## src/rtl/argo_pkg.sv

```systemverilog
// argo_pkg
// Shared constants and helpers for the argo channel blocks.
//   ARGO_DATA_WIDTH / ARGO_ADDR_WIDTH : default payload and RAM address widths
//   argo_op_e                          : per-cycle handshake combination
//   argo_clog2()                       : ceil(log2(value)), used to size counters
package argo_pkg;

  localparam int ARGO_DATA_WIDTH = 32;
  localparam int ARGO_ADDR_WIDTH = 3;

  // Encoded as {write_fire, read_fire} so it can be built by a direct cast.
  typedef enum logic [1:0] {
    OP_IDLE  = 2'b00,
    OP_RD    = 2'b01,
    OP_WR    = 2'b10,
    OP_WR_RD = 2'b11
  } argo_op_e;

  function automatic int argo_clog2(input int value);
    int result;
    int v;
    result = 0;
    v = value - 1;
    while (v > 0) begin
      result = result + 1;
      v = v >> 1;
    end
    return result;
  endfunction

endpackage

```

## src/rtl/argo_dp_ram.sv

```systemverilog
// argo_dp_ram
// Simple dual-port storage: one write port, one synchronous read port.
//   clk        : clock
//   i_rst      : synchronous active-high reset, clears only the read register
//   i_wr_en    : write strobe
//   i_wr_addr  : write address
//   i_wr_data  : write payload
//   i_rd_en    : read strobe, loads o_rd_data on the next edge
//   i_rd_addr  : read address
//   o_rd_data  : registered read data, holds while i_rd_en is low
module argo_dp_ram
  import argo_pkg::*;
#(
  parameter int DATA_WIDTH = ARGO_DATA_WIDTH,
  parameter int ADDR_WIDTH = ARGO_ADDR_WIDTH,
  parameter int DEPTH      = 1 << ADDR_WIDTH
) (
  input  logic                  clk,
  input  logic                  i_rst,
  input  logic                  i_wr_en,
  input  logic [ADDR_WIDTH-1:0] i_wr_addr,
  input  logic [DATA_WIDTH-1:0] i_wr_data,
  input  logic                  i_rd_en,
  input  logic [ADDR_WIDTH-1:0] i_rd_addr,
  output logic [DATA_WIDTH-1:0] o_rd_data
);

  logic [DATA_WIDTH-1:0] r_mem [DEPTH];
  logic [DATA_WIDTH-1:0] r_rd_data;

  // The array is deliberately left without reset so it maps onto RAM macros.
  always_ff @(posedge clk) begin
    if (i_wr_en) begin
      r_mem[i_wr_addr] <= i_wr_data;
    end
  end

  // The read register doubles as the FIFO output stage, so it gets a reset
  // to keep the head payload at zero out of reset.
  always_ff @(posedge clk) begin
    if (i_rst) begin
      r_rd_data <= '0;
    end else if (i_rd_en) begin
      r_rd_data <= r_mem[i_rd_addr];
    end
  end

  assign o_rd_data = r_rd_data;

endmodule

```

## src/rtl/argo_chan_fifo.sv

```systemverilog
// argo_chan_fifo
// First-word-fall-through channel FIFO built on argo_dp_ram. The RAM read
// register is the output stage, so rd_data/rd_valid come straight from flops.
//   clk, rst          : clock, synchronous active-high reset
//   flush             : synchronous discard of all contents
//   wr_valid/ready    : producer handshake, wr_data payload
//   rd_valid/ready    : consumer handshake, rd_data head payload
//   count             : entries held, including the one in the output stage
//   almost_full/empty : registered threshold flags derived from count
module argo_chan_fifo
  import argo_pkg::*;
#(
  parameter int DATA_WIDTH = ARGO_DATA_WIDTH,
  parameter int ADDR_WIDTH = ARGO_ADDR_WIDTH,
  parameter int DEPTH      = 1 << ADDR_WIDTH,
  parameter int AFULL_LVL  = DEPTH - 1,
  parameter int AEMPTY_LVL = 1
) (
  input  logic                  clk,
  input  logic                  rst,
  input  logic                  flush,
  input  logic                  wr_valid,
  output logic                  wr_ready,
  input  logic [DATA_WIDTH-1:0] wr_data,
  output logic                  rd_valid,
  input  logic                  rd_ready,
  output logic [DATA_WIDTH-1:0] rd_data,
  output logic [ADDR_WIDTH:0]   count,
  output logic                  almost_full,
  output logic                  almost_empty
);

  localparam int CNT_W = argo_clog2(DEPTH + 1);
  localparam logic [ADDR_WIDTH-1:0] LAST_ADDR = ADDR_WIDTH'(DEPTH - 1);
  localparam logic [CNT_W-1:0]      FULL_CNT  = CNT_W'(DEPTH);
  localparam logic [CNT_W-1:0]      ONE_CNT   = CNT_W'(1);

  logic [ADDR_WIDTH-1:0] r_wr_ptr;
  logic [ADDR_WIDTH-1:0] r_rd_ptr;
  logic [CNT_W-1:0]      r_count;
  logic                  r_rd_valid;
  logic                  r_wr_ready;
  logic                  r_afull;
  logic                  r_aempty;

  logic                  w_wr_fire;
  logic                  w_rd_fire;
  logic                  w_mem_avail;
  logic                  w_fetch;
  logic                  w_ram_wr_en;
  logic                  w_ram_rd_en;
  argo_op_e              w_op;
  logic [CNT_W-1:0]      w_count_nxt;
  logic [ADDR_WIDTH-1:0] w_wr_ptr_nxt;
  logic [ADDR_WIDTH-1:0] w_rd_ptr_nxt;
  logic                  w_clear;

  always_comb begin
    w_clear   = rst || flush;
    w_wr_fire = wr_valid && r_wr_ready;
    w_rd_fire = r_rd_valid && rd_ready;

    // Words still sitting in the RAM (not yet in the output stage). Only
    // words written on earlier edges count, which avoids reading an address
    // in the same cycle it is being written.
    w_mem_avail = r_rd_valid ? (r_count > ONE_CNT) : (r_count != '0);

    // Load the output stage when it is empty or being drained this cycle.
    w_fetch = w_mem_avail && (!r_rd_valid || rd_ready);

    w_op = argo_op_e'({w_wr_fire, w_rd_fire});
    w_count_nxt = r_count;
    case (w_op)
      OP_WR:   w_count_nxt = r_count + ONE_CNT;
      OP_RD:   w_count_nxt = r_count - ONE_CNT;
      default: w_count_nxt = r_count;
    endcase

    // Explicit wrap keeps the pointers correct for non-power-of-two DEPTH.
    w_wr_ptr_nxt = (r_wr_ptr == LAST_ADDR) ? '0 : r_wr_ptr + ADDR_WIDTH'(1);
    w_rd_ptr_nxt = (r_rd_ptr == LAST_ADDR) ? '0 : r_rd_ptr + ADDR_WIDTH'(1);

    w_ram_wr_en = w_wr_fire && !w_clear;
    w_ram_rd_en = w_fetch && !w_clear;
  end

  always_ff @(posedge clk) begin
    if (w_clear) begin
      r_wr_ptr   <= '0;
      r_rd_ptr   <= '0;
      r_count    <= '0;
      r_rd_valid <= 1'b0;
      r_wr_ready <= 1'b1;
      r_afull    <= (0 >= AFULL_LVL);
      r_aempty   <= (0 <= AEMPTY_LVL);
    end else begin
      if (w_wr_fire) begin
        r_wr_ptr <= w_wr_ptr_nxt;
      end
      if (w_fetch) begin
        r_rd_ptr <= w_rd_ptr_nxt;
      end
      r_rd_valid <= w_fetch || (r_rd_valid && !rd_ready);
      r_count    <= w_count_nxt;
      // Ready is computed from the next count so it is a pure flop output;
      // a read completing while full frees space only for the following cycle.
      r_wr_ready <= (w_count_nxt != FULL_CNT);
      r_afull    <= (int'(w_count_nxt) >= AFULL_LVL);
      r_aempty   <= (int'(w_count_nxt) <= AEMPTY_LVL);
    end
  end

  argo_dp_ram #(
    .DATA_WIDTH (DATA_WIDTH),
    .ADDR_WIDTH (ADDR_WIDTH),
    .DEPTH      (DEPTH)
  ) u_ram (
    .clk        (clk),
    .i_rst      (rst),
    .i_wr_en    (w_ram_wr_en),
    .i_wr_addr  (r_wr_ptr),
    .i_wr_data  (wr_data),
    .i_rd_en    (w_ram_rd_en),
    .i_rd_addr  (r_rd_ptr),
    .o_rd_data  (rd_data)
  );

  assign wr_ready     = r_wr_ready;
  assign rd_valid     = r_rd_valid;
  assign count        = (ADDR_WIDTH + 1)'(r_count);
  assign almost_full  = r_afull;
  assign almost_empty = r_aempty;

endmodule
```

## config.mk

```make
export PLATFORM = asap7
export DESIGN_NAME = argo_chan_fifo
export DESIGN_NICKNAME = d
export VERILOG_FILES = /design/src/rtl/argo_pkg.sv /design/src/rtl/argo_dp_ram.sv /design/src/rtl/argo_chan_fifo.sv
export SDC_FILE = /design/constraint.sdc
export NUM_CORES = 1
export LEC_CHECK = 0
export BUFFER_PORTS_ARGS = -buffer_cell BUFx2_ASAP7_75t_R
export CORE_MARGIN = 2.5
export CORE_UTILIZATION = 45
export CORNER = WC
export CTS_BUF_LIST = BUFx4_ASAP7_75t_R
export DETAILED_ROUTE_END_ITERATION = 8
export GPL_ROUTABILITY_DRIVEN = 0
export GPL_TIMING_DRIVEN = 0
export HOLD_SLACK_MARGIN = 15.0
export PLACE_DENSITY = 0.63
export SLEW_MARGIN = 20
export SYNTH_ARGS = -nofsm -noshare
export SYNTH_HDL_FRONTEND = slang
export SYNTH_SLANG_ARGS = --single-unit
```

## constraint.sdc

```tcl
# times in ps, capacitances in fF
create_clock -name clk -period 550 [get_ports clk]
set_input_delay 55 -clock clk [delete_from_list [all_inputs] [get_ports clk]]
set_output_delay 55 -clock clk [all_outputs]
set_load 5 [all_outputs]
```

## asap7_excerpts/config.mk

```make
# Some lines of asap7/config.mk
# A value set with ?= is a default, which the design's own settings replace.
export DONT_USE_CELLS          = *x1p*_ASAP7* *xp*_ASAP7*
export DONT_USE_CELLS          += SDF* ICG*
export MIN_ROUTING_LAYER       ?= M2
export MIN_CLK_ROUTING_LAYER   ?= M4
export MAX_ROUTING_LAYER       ?= M7
```

## asap7_excerpts/tech.lef

```lef
# Some lines of asap7/lef/asap7_tech_1x_201209.lef
LAYER M1
  TYPE ROUTING ;
  DIRECTION VERTICAL ;
  PITCH 0.036 ;
  WIDTH 0.018 ;
END M1
LAYER M2
  TYPE ROUTING ;
  DIRECTION HORIZONTAL ;
  WIDTH 0.018 ;
  PITCH 0.045 0.036 ;
END M2
LAYER M3
  TYPE ROUTING ;
  DIRECTION VERTICAL ;
  PITCH 0.036 ;
  WIDTH 0.018 ;
END M3
LAYER M4
  TYPE ROUTING ;
  DIRECTION HORIZONTAL ;
  PITCH 0.048 ;
  WIDTH 0.024 ;
END M4
LAYER M5
  TYPE ROUTING ;
  DIRECTION VERTICAL ;
  PITCH 0.048 ;
  WIDTH 0.024 ;
END M5
LAYER M6
  TYPE ROUTING ;
  DIRECTION HORIZONTAL ;
  PITCH 0.064 ;
  WIDTH 0.032 ;
END M6
LAYER M7
  TYPE ROUTING ;
  DIRECTION VERTICAL ;
  PITCH 0.064 ;
  WIDTH 0.032 ;
  TYPE ROUTING ;
  DIRECTION VERTICAL ;
END M7
# Some lines of asap7/lef/asap7sc7p5t_28_R_1x_220121a.lef
SITE asap7sc7p5t
  CLASS CORE ;
  SIZE 0.054 BY 0.270 ;
END asap7sc7p5t
```

## asap7_excerpts/setRC.tcl

```tcl
# Some lines of asap7/setRC.tcl
# Resistance in kohm and capacitance in fF, per um of wire. Final timing uses extracted values instead.
set_layer_rc -layer M2 -resistance 4.62311E-02 -capacitance 1.84542E-01
set_layer_rc -layer M3 -resistance 3.63251E-02 -capacitance 1.53955E-01
set_layer_rc -layer M4 -resistance 2.03083E-02 -capacitance 1.89434E-01
set_layer_rc -layer M5 -resistance 1.93005E-02 -capacitance 1.71593E-01
set_layer_rc -layer M6 -resistance 1.18619E-02 -capacitance 1.76146E-01
set_layer_rc -layer M7 -resistance 1.25311E-02 -capacitance 1.47030E-01
set_wire_rc -signal -resistance 3.23151E-02 -capacitance 1.73323E-01
set_wire_rc -clock -resistance 5.13971E-02 -capacitance 1.44549E-01
```

## asap7_excerpts/cells.lib

```liberty
/* Parts of the Liberty data used for synthesis and timing (excerpt, values as in the source).
   Cells: for some kinds of gate, the type with the most instances after synthesis of the first run.
   It also covers part of the worst setup path after layout of the first run. Delay tables are given
   for some arcs of that path. All files have the units and conditions of the first. Other cells,
   attributes and tables are omitted. */
/* asap7/lib/NLDM/asap7sc7p5t_AO_RVT_SS_nldm_211120.lib.gz */
library (asap7sc7p5t_AO_RVT_SS_nldm_211120) {
  delay_model : table_lookup;
  capacitive_load_unit (1,ff);
  leakage_power_unit : "1pW";
  time_unit : "1ps";
  voltage_unit : "1V";
  nom_temperature : 100;
  nom_voltage : 0.63;
  operating_conditions (PVT_0P63V_100C) {
    process : 1;
    temperature : 100;
    voltage : 0.63;
  }
  lu_table_template (delay_template_7x7_x1) {
    variable_1 : input_net_transition;
    variable_2 : total_output_net_capacitance;
  }
  cell (AO21x1_ASAP7_75t_R) {
    area : 0.08748;
    leakage_power () {
      value : 1595.57;
    }
    pin (Y) {
      direction : output;
      function : "(A1 * A2) + (B)";
      max_capacitance : 46.08;
      timing () {
        related_pin : "A2";
        timing_sense : positive_unate;
        timing_type : combinational;
        cell_fall (delay_template_7x7_x1) {
          index_1 ("5, 10, 20, 40, 80, 160, 320");
          index_2 ("0.72, 1.44, 2.88, 5.76, 11.52, 23.04, 46.08");
          values ( \
            "28.6796, 33.2512, 41.1163, 55.5401, 83.5719, 139.281, 250.574", \
            "29.8134, 34.3991, 42.2846, 56.7174, 84.7505, 140.468, 251.76", \
            "32.7014, 37.2763, 45.1823, 59.6192, 87.6683, 143.397, 254.684", \
            "38.4522, 42.9665, 50.8931, 65.2625, 93.3159, 149.058, 260.358", \
            "46.2973, 51.1757, 59.4184, 74.1947, 102.324, 158.032, 269.329", \
            "57.0604, 62.2124, 70.5925, 85.4702, 114.114, 170.025, 281.293", \
            "71.4606, 76.9944, 85.8811, 101.054, 129.435, 185.429, 296.743" \
          );
        }
      }
    }
    pin (A1) {
      direction : input;
      capacitance : 0.514506;
      rise_capacitance : 0.514506;
      fall_capacitance : 0.50706;
    }
    pin (A2) {
      direction : input;
      capacitance : 0.528252;
      rise_capacitance : 0.528014;
      fall_capacitance : 0.528252;
    }
    pin (B) {
      direction : input;
      capacitance : 0.529141;
      rise_capacitance : 0.525341;
      fall_capacitance : 0.529141;
    }
  }
}
/* asap7/lib/NLDM/asap7sc7p5t_SEQ_RVT_SS_nldm_220123.lib */
library (asap7sc7p5t_SEQ_RVT_SS_nldm_220123) {
  lu_table_template (delay_template_7x7) {
    variable_1 : input_net_transition;
    variable_2 : total_output_net_capacitance;
  }
  cell (DFFHQNx1_ASAP7_75t_R) {
    area : 0.2916;
    leakage_power () {
      value : 3148.24;
    }
    pin (QN) {
      direction : output;
      function : "IQN";
      max_capacitance : 46.08;
      timing () {
        related_pin : "CLK";
        timing_sense : non_unate;
        timing_type : rising_edge;
        cell_fall (delay_template_7x7) {
          index_1 ("5, 10, 20, 40, 80, 160, 320");
          index_2 ("0.72, 1.44, 2.88, 5.76, 11.52, 23.04, 46.08");
          values ( \
            "68.9433, 77.2515, 90.3294, 109.369, 140.568, 197.644, 309.42", \
            "70.7562, 79.0601, 92.1511, 111.196, 142.39, 199.458, 311.233", \
            "74.375, 82.6789, 95.7604, 114.813, 145.952, 203.077, 314.854", \
            "81.2066, 89.5065, 102.591, 121.647, 152.842, 209.916, 321.694", \
            "91.8459, 100.137, 113.216, 132.27, 163.476, 220.554, 332.333", \
            "106.723, 115.02, 128.135, 147.19, 178.431, 235.508, 347.295", \
            "127.73, 135.986, 149.019, 168.13, 199.333, 256.593, 368.331" \
          );
        }
      }
    }
    pin (CLK) {
      direction : input;
      capacitance : 0.446638;
      rise_capacitance : 0.446567;
      fall_capacitance : 0.446638;
    }
    pin (D) {
      direction : input;
      capacitance : 0.524726;
      rise_capacitance : 0.524726;
      fall_capacitance : 0.518657;
    }
    ff (IQN,IQNN) {
      clocked_on : "CLK";
      next_state : "!D";
    }
  }
}
/* asap7/lib/NLDM/asap7sc7p5t_SIMPLE_RVT_SS_nldm_211120.lib.gz */
library (asap7sc7p5t_SIMPLE_RVT_SS_nldm_211120) {
  lu_table_template (delay_template_7x7_x1) {
    variable_1 : input_net_transition;
    variable_2 : total_output_net_capacitance;
  }
  cell (NAND2x1_ASAP7_75t_R) {
    area : 0.08748;
    pin (Y) {
      direction : output;
      function : "(!A) + (!B)";
      max_capacitance : 46.08;
      timing () {
        related_pin : "B";
        timing_sense : negative_unate;
        timing_type : combinational;
        cell_rise (delay_template_7x7_x1) {
          index_1 ("5, 10, 20, 40, 80, 160, 320");
          index_2 ("0.72, 1.44, 2.88, 5.76, 11.52, 23.04, 46.08");
          values ( \
            "12.3744, 17.2705, 26.6898, 45.2205, 82.0822, 155.694, 302.851", \
            "13.9611, 18.9133, 28.3629, 46.9443, 83.8282, 157.491, 304.64", \
            "17.548, 22.3197, 31.8669, 50.5575, 87.4359, 161.049, 308.168", \
            "23.1055, 29.3877, 39.2225, 57.8283, 94.6082, 168.332, 315.63", \
            "30.7731, 39.3122, 52.6255, 72.7843, 109.539, 182.741, 330.503", \
            "41.2719, 53.0757, 71.5333, 99.1841, 140.36, 213.306, 360.3", \
            "56.4957, 71.9807, 96.7436, 134.789, 192.036, 275.345, 422.132" \
          );
        }
      }
    }
    pin (A) {
      direction : input;
      capacitance : 0.924899;
      rise_capacitance : 0.924899;
      fall_capacitance : 0.89242;
    }
    pin (B) {
      direction : input;
      capacitance : 0.924444;
      rise_capacitance : 0.924352;
      fall_capacitance : 0.924444;
    }
  }
  cell (NOR2x1_ASAP7_75t_R) {
    area : 0.08748;
    leakage_power () {
      value : 1352.53;
    }
    pin (Y) {
      direction : output;
      function : "(!A * !B)";
      max_capacitance : 46.08;
    }
    pin (A) {
      direction : input;
      capacitance : 0.940205;
      rise_capacitance : 0.913092;
      fall_capacitance : 0.940205;
    }
    pin (B) {
      direction : input;
      capacitance : 0.955654;
      rise_capacitance : 0.955654;
      fall_capacitance : 0.953931;
    }
  }
}
```

== Cells and area after synthesis of the first run, for the excerpt's cell types ==
{| class="wikitable"
|+ Instances and area
! cell type !! number !! total area (sq um)
|-
| DFFHQNx1 || 302 || 88.063
|-
| AO21x1 || 265 || 23.182
|-
| NOR2x1 || 261 || 22.832
|-
| NAND2x1 || 165 || 14.434
|-
| other types (22) || 535 || 45.256
|-
| total || 1528 || 193.768
|}

== Cell delays on the worst setup path of the routed design of the first run ==
With extracted wires. A load is pins plus wire; the timer also models wire resistance, so a delay can differ from the table's value at that load.

* Path kind: register -> register
* Launch clock arrival: 150.5 ps

{| class="wikitable"
|+ Arc by arc
! cell type !! timing arc !! edges !! wire delay to the input (ps) !! input slew (ps) !! load capacitance (fF) !! cell delay (ps)
|-
| DFFHQNx1 || CLK -> QN || rise -> fall || 0.0 || 24.0 || 4.74 || 109.3
|-
| AND3x2 || B -> Y || fall -> fall || 0.2 || 75.8 || 2.49 || 49.9
|-
| AO21x1 || A2 -> Y || fall -> fall || 0.3 || 21.0 || 0.63 || 32.4
|-
| OA21x2 || B -> Y || fall -> fall || 0.0 || 14.8 || 3.55 || 34.5
|-
| OR2x2 || B -> Y || fall -> fall || 0.4 || 29.0 || 1.15 || 40.5
|-
| BUFx6f || A -> Y || fall -> fall || 0.0 || 15.9 || 12.28 || 36.0
|-
| BUFx12f || A -> Y || fall -> fall || 2.0 || 30.2 || 17.29 || 37.8
|-
| BUFx12f || A -> Y || fall -> fall || 0.8 || 25.5 || 13.18 || 31.9
|-
| NAND2x1 || B -> Y || fall -> rise || 8.4 || 34.0 || 0.76 || 21.7
|-
| AND3x2 || C -> Y || rise -> rise || 0.0 || 27.9 || 0.57 || 42.3
|}

* Data arrival time: 599.2 ps
* Required time: 675.2 ps
* Setup slack: 76.0 ps

==> metrics.md, run 1 <==
| Metric | Value |
|---|---|
| Layout Skew | `11.89 ps` |
| Hold Slack | `~27 ps` |
| Die ar. | `roughly 660 µm²` |
| Core Box Area | `~420 µm²` |
| Max Cap Viol | `0` |
| Placed cell area | `about 200 µm²` |
| Setup_tns | `0 ps` |
| Max stage delay on crit path | `approximately 110 ps` |
| Nets@finish | `about 1800` |
| Initial DRC Count | `~270` |
| Final WS setup | `76.02 ps` |
| Antenna cells | `0` |
| Most common flop cell mapped by yosys | `DFFHQNx1` |
| GRT Overall Usage | `under 10%` |
| Async SR Flop Fraction | `0%` |
| Clock Power Share | `around a third` |
| Power Density | `between 5000 and 6000 nW/µm²` |
| Combinational Power Share | `13.0%` |
| Syn_area_per_cell | `roughly 0.13 µm²` |
| Most common cell in the netlist | `DFFHQNx1` |
| Flop pwr share | `roughly 54%` |
| Achievable Freq | `between 2000 and 2500 MHz` |
| Crit path time final | `~470 ps` |
| Die Y | `around 26 µm` |
| Non-filler cells, final | `roughly 2000` |
| Synthesized net count | `between 1500 and 2000` |
| Share of Yosys cell area claimed by the top area cell type | `45.45%` |
| TritonCTS clock tree | `built` |
| First-pass GRT wire length | `7152 µm` |
| Vias in the first global route | `around 13000` |
| # DRC | `0` |
| GRT overflow | `0` |
| Clk sink count | `just over 300` |
| IO Pins | `between 70 and 80` |
| Critical Path Start Type | `flop` |
| Crit path kind | `flop to flop` |
| Worst Max-Slew Pin Slew | `113.1 ps` |
| Final design utilization | `between 50% and 60%` |
| Final setup vio count | `0` |
| VDD IR max | `between 1500 and 2000 µV` |
| Routed Antenna Nets | `0` |
| TritonCTS buffer count | `54` |
| Hold_buf cts | `about 140` |
| Drt wl/cell | `between 2 and 2.5 µm` |
| Router iterations before antenna repair | `4` |
| RSZ-0062 raised after global routing | `no` |
| DP Wirelength | `approximately 3200 µm` |
| Min-delay worst type | `input port to flop` |
| Sw Ratio | `between 20% and 30%` |
| Switch Pwr | `between 0.2 and 0.3 mW` |
| Port bufs | `between 70 and 80` |
| Warnings, synthesis | `1` |
| Largest net degree at the start of global routing | `15` |
| Worst skew pair latency | `about 150 ps` |
| Synthesized area | `slightly below 200 µm²` |
| Sequential area share after synthesis | `roughly 45%` |
| Register bit total from synthesis | `between 300 and 400` |
| Top cells by area, synth | `DFFHQNx1, AO21x1, NOR2x1` |
| Site Rows | `76` |
| CP cell instances | `AND3x2, AO21x1, OA21x2, OR2x2, BUFx6f, BUFx12f, BUFx12f, NAND2x1, AND3x2` |
| Lkg Pwr | `2880 nW` |
| Max-slew headroom | `between 60 and 70%` |
| DR vias/cell | `between 7 and 8` |
| CTS Root Cell | `BUFx4` |
| Initial core utilization | `a little under half` |
| CP Data Required Time | `just under 700 ps` |
| Endpoints failing hold | `0` |
| Inst Count DP | `between 1500 and 2000` |
| Setup WS pre-CTS | `roughly 84 ps` |
| # H-tree levels | `2` |
| Share of cells above drive strength 1 | `32.57%` |
| Synth unique cells | `26` |
| Top post-synthesis cells by count | `DFFHQNx1, AO21x1, NOR2x1` |
| Bufs on Longest Clock Path | `3` |
| DR vias | `14070` |
| Cell taking the most area after synthesis | `DFFHQNx1` |
| Post-CTS Setup Inserts | `0` |
| Mapped Cells | `1528` |
| Status | `completed` |
| Crit. End Element | `flop` |
| Worst EP arrival | `599 ps` |
| Die Width | `about 26 µm` |
| CTS resizes | `0` |
| CP max stage cell | `DFFHQNx1` |
| Final WL | `4788 µm` |
| Final Power | `between 1 and 1.5 mW` |
| Filler cell count | `around 2400` |
| Layout area overhead | `14.56%` |
| Final period utilization | `a little under nine tenths` |
| Internal | `between 0.8 and 0.9 mW` |
| Crit-path max FO | `10` |
| Worst-path clk slew | `around 26 ps` |
| Final Max Slew Viols | `0` |
| Final Instance Area | `~220 µm²` |
==> critical path, delay by kind of cell (launching register included) <==
kind / cells / cell delay [ps]
AO/OA/AOI/OAI: 2 / 67
buffers and inverters: 3 / 106
flip-flops: 1 / 109
AND/OR/NAND/NOR: 4 / 154
==> power by group through the flow <==
stage | Clock (mW) | Sequential [mW] | Combinational [mW]
6_report | 0.377 | 0.603 | 0.147
4_1_cts | 0.380 | 0.603 | 0.147
2_1_floorplan | 0 | 0.618 | 0.109
5_1_grt | 0.401 | 0.605 | 0.155
3_3_place_gp | 0 | 0.620 | 0.131
3_5_place_dp | 0 | 0.621 | 0.131
==> cells in the final DEF, fill, tap and decap left out, types with 5 or more instances in the layout <==
| cell type | n |
|---|---|
| BUFx2 | 282 |
| OA211x2 | 131 |
| AND3x1 | 16 |
| BUFx4f | 9 |
| OR5x1 | 34 |
| BUFx3 | 26 |
| NOR2x1 | 261 |
| AND3x2 | 31 |
| XNOR2x2 | 5 |
| INVx2 | 6 |
| AND2x2 | 10 |
| AO21x1 | 265 |
| INVx1 | 175 |
| DFFHQNx1 | 302 |
| BUFx4 | 77 |
| NAND2x1 | 165 |
==> registers in the layout, indices dropped and copies added (netlist names), 3 cells and up <==
name,cells
u_ram.o_rd_data,32
r_rd_ptr,3
u_ram.r_mem,256
count,4
r_wr_ptr,3
==> area by class of cell <==
type | instances | area, µm² | share of cell area (%)
Multi-Input combinational cell | 937 | 87.96 | 39.63
Inverter | 178 | 7.829 | 3.527
Tap cell | 152 | 4.432 | 1.997
Sequential cell | 302 | 88.06 | 39.67
Clock buffer | 77 | 7.859 | 3.540
Timing Repair Buffer | 214 | 15.60 | 7.028
Clock inverter | 5 | 0.3208 | 0.1445
Buffer | 111 | 9.914 | 4.466
==> cells by family (layout without fill, tap and decap cells) <==
group           Yosys count  after routing  synth area share (%)
xor+xnor                  5              5                0.4138
flops                   302            302                 45.45
compound gates          405            405                 20.42
buf+inv                 289            585                 9.157
simple gates            527            527                 24.56
==> path summary, 6_finish.rpt <==
| kind | startpoint | to | slack (ps) | cells after the start |
|---|---|---|---|---|
| worst max-delay path | count[1]$_SDFF_PP0_ | u_ram.o_rd_data[22]$_SDFFE_PP0P_ | 76 | 9 |
| worst min-delay path | rst | u_ram.o_rd_data[5]$_SDFFE_PP0P_ | 27 | 5 |
| worst max register to register | count[1]$_SDFF_PP0_ | u_ram.o_rd_data[22]$_SDFFE_PP0P_ | 76 | 9 |
| worst min register to register | u_ram.o_rd_data[9]$_SDFFE_PP0P_ | u_ram.o_rd_data[9]$_SDFFE_PP0P_ | 99 | 2 |
==> per-layer routing <==
layer	wire, µm	share of wire [%]	GRT usage (%)	vias to the layer above
M1	-	-	-	5557
M2	1919	40	18.93	7651
M3	2268	47	16.95	743
M4	469	9.8	3.116	117
M5	129	2.7	1.822	0
M6	0	0	0	0
M7	0	0	0	-
Power figures use the tool's default switching activity.
==> inputs of run 2 (changes only) <==
--- a/config.mk
+++ b/config.mk
@@ -6,15 +6,18 @@
 export NUM_CORES = 1
 export LEC_CHECK = 0
 export BUFFER_PORTS_ARGS = -buffer_cell BUFx2_ASAP7_75t_R
+export CELL_PAD_IN_SITES_DETAIL_PLACEMENT = 0
+export CELL_PAD_IN_SITES_GLOBAL_PLACEMENT = 1
 export CORE_MARGIN = 2.5
 export CORE_UTILIZATION = 45
 export CORNER = WC
 export CTS_BUF_LIST = BUFx4_ASAP7_75t_R
+export CTS_CLUSTER_DIAMETER = 10
 export DETAILED_ROUTE_END_ITERATION = 8
 export GPL_ROUTABILITY_DRIVEN = 0
 export GPL_TIMING_DRIVEN = 0
 export HOLD_SLACK_MARGIN = 15.0
-export PLACE_DENSITY = 0.63
+export PLACE_DENSITY = 0.75
 export SLEW_MARGIN = 20
 export SYNTH_ARGS = -nofsm -noshare
 export SYNTH_HDL_FRONTEND = slang
==> metrics.md, run 2 (synthesis results as in run 1) <==
| Metric | Value |
|---|---|
| DR vias/cell | `approximately 7.1` |
| RSZ-0062 raised after global routing | `no` |
| Worst-path clk slew | `28 ps` |
| # DRC | `0` |
| Final Power | `~1.2 mW` |
| Layout Skew | `about 15 ps` |
| Crit path time final | `around 470 ps` |
| CP max stage cell | `DFFHQNx1` |
| Achievable Freq | `around 2100 MHz` |
| Router iterations before antenna repair | `4` |
| GRT overflow | `0` |
| Sw Ratio | `23.42%` |
| Endpoints failing hold | `0` |
| Final Max Slew Viols | `0` |
| Max reg flops | `256` |
| Min-delay worst type | `input port to flop` |
| Internal | `just under 0.9 mW` |
| Worst skew pair latency | `roughly 150 ps` |
| DR vias | `14080` |
| GRT Overall Usage | `8.451%` |
| # H-tree levels | `2` |
| CTS resizes | `0` |
| Largest net degree at the start of global routing | `14` |
| Setup_tns | `0 ps` |
| Switch Pwr | `around 0.27 mW` |
| CTS Root Cell | `BUFx4` |
| Die Width | `between 20 and 30 µm` |
| Filler cell count | `around 2400` |
| Nets@finish | `1836` |
| Max Cap Viol | `0` |
| Hold_buf cts | `roughly 140` |
| Drt wl/cell | `2.407 µm` |
| TritonCTS clock tree | `built` |
| Antenna cells | `0` |
| Initial core utilization | `~46%` |
| Register area | `~88 µm²` |
| M4 wire len | `about 430 µm` |
| First-pass GRT wire length | `a little over 7000 µm` |
| Critical Path Start Type | `flop` |
| Layout area overhead | `15.18%` |
| Die Y | `between 20 and 30 µm` |
| Routed wl M3 | `2228 µm` |
| Multi-input gate area | `87.96 µm²` |
| Top Layer Used | `M6` |
| Final period utilization | `a little under nine tenths` |
| Initial DRC Count | `333` |
| Crit path kind | `flop to flop` |
| DP Wirelength | `3208 µm` |
| Worst Max-Slew Pin Slew | `around 110 ps` |
| Worst EP arrival | `596 ps` |
| Crit-path max FO | `10` |
| TritonCTS buffer count | `54` |
| Status | `completed` |
| Final setup vio count | `0` |
| Die ar. | `663.1 µm²` |
| Post-CTS Setup Inserts | `0` |
| Clock Power Share | `approximately a third` |
| Core Box Area | `between 400 and 500 µm²` |
| CP Data Required Time | `around 670 ps` |
| Max stage delay on crit path | `~110 ps` |
| Final WL | `between 4000 and 5000 µm` |
| Site Rows | `between 70 and 80` |
| Commonest non-fill, non-tap cell in the layout | `DFFHQNx1` |
| CP cell instances | `AND3x2, AO21x1, OA21x2, OR2x2, BUFx6f, BUFx12f, BUFx12f, NAND2x1, AND3x2` |
| Commonest cells after routing, fill and taps aside | `DFFHQNx1, BUFx2, AO21x1, NOR2x1, INVx1` |
| Lkg Pwr | `~2900 nW` |
| Bufs on Longest Clock Path | `3` |
| IO Pins | `between 70 and 80` |
| Most flop-heavy register | `u_ram.r_mem` |
| VDD IR max | `approximately 1500 µV` |
| Clk sink count | `between 300 and 400` |
| Share of cells above drive strength 1 | `33.01%` |
| Max-slew headroom | `64.63%` |
| Port bufs | `76` |
| Wl on M2 | `roughly 2000 µm` |
| Combinational Power Share | `around an eighth` |
| Routed Antenna Nets | `0` |
| Power Density | `5190 nW/µm²` |
| Flop pwr share | `roughly 52%` |
| Vias in the first global route | `~13000` |
| Crit. End Element | `flop` |
==> run 2: cell types whose count changed in the layout (fill, tap and decap cells not counted), sizes merged <==
cell  previous run  this run
BUF            402       415
INV            183       182
==> run 2: critical path, delay by kind of cell (launching register included) <==
kind	cells	cell delay, ps
compound gates	2	67
buf+inv	3	107
simple gates	4	154
flops	1	112
==> run 2: area by class of cell <==
class	count	area share [%]
Buffer	111	4.442
Clock buffer	89	4.070
Clock inverter	4	0.1045
Inverter	178	3.508
Multi-Input combinational cell	937	39.41
Sequential cell	302	39.46
Tap cell	152	1.986
Timing Repair Buffer	215	7.022
==> run 2: power by group through the flow <==
| stage | combinational (mW) | sequential [mW] | clock, mW |
|---|---|---|---|
| 2_1_floorplan | 0.109 | 0.618 | 0 |
| 3_3_place_gp | 0.131 | 0.620 | 0 |
| 3_5_place_dp | 0.132 | 0.621 | 0 |
| 4_1_cts | 0.146 | 0.603 | 0.413 |
| 5_1_grt | 0.154 | 0.605 | 0.434 |
| 6_report | 0.146 | 0.603 | 0.409 |
==> run 2: per-stage QoR <==
step,cell area [µm²],cells,hold slack (ps),util (%),worst slack (ps)
4_1_cts,223.1,1987,16.27,52.57,81.06
5_1_grt,223.2,1988,16.40,52.59,65.95
2_1_floorplan,193.8,1528,67.72,-,125.1
3_3_place_gp,203.7,1756,99.68,48.01,86.80
3_5_place_dp,203.7,1756,98.98,48.01,86.92
6_report,223.2,1988,26.56,52.59,77.22
==> run 2: layer usage <==
| layer | vias up | track usage (%) |
|---|---|---|
| M4 | 126 | 2.482 |
| M3 | 720 | 16.56 |
| M2 | 7664 | 20.01 |
| M7 | - | 0 |
| M6 | 0 | 0 |
| M1 | 5570 | - |
| M5 | 2 | 1.970 |
==> run 2: final timing paths <==
| path | start | end | slack, ps | depth (start not counted) |
|---|---|---|---|---|
| hold / removal | wr_valid | r_wr_ptr[0]$_SDFFE_PP0P_ | 27 | 6 |
| hold reg to reg | u_ram.o_rd_data[4]$_SDFFE_PP0P_ | u_ram.o_rd_data[4]$_SDFFE_PP0P_ | 99 | 2 |
| setup / recovery | count[1]$_SDFF_PP0_ | u_ram.o_rd_data[25]$_SDFFE_PP0P_ | 77 | 9 |
| setup reg to reg | count[1]$_SDFF_PP0_ | u_ram.o_rd_data[25]$_SDFFE_PP0P_ | 77 | 9 |
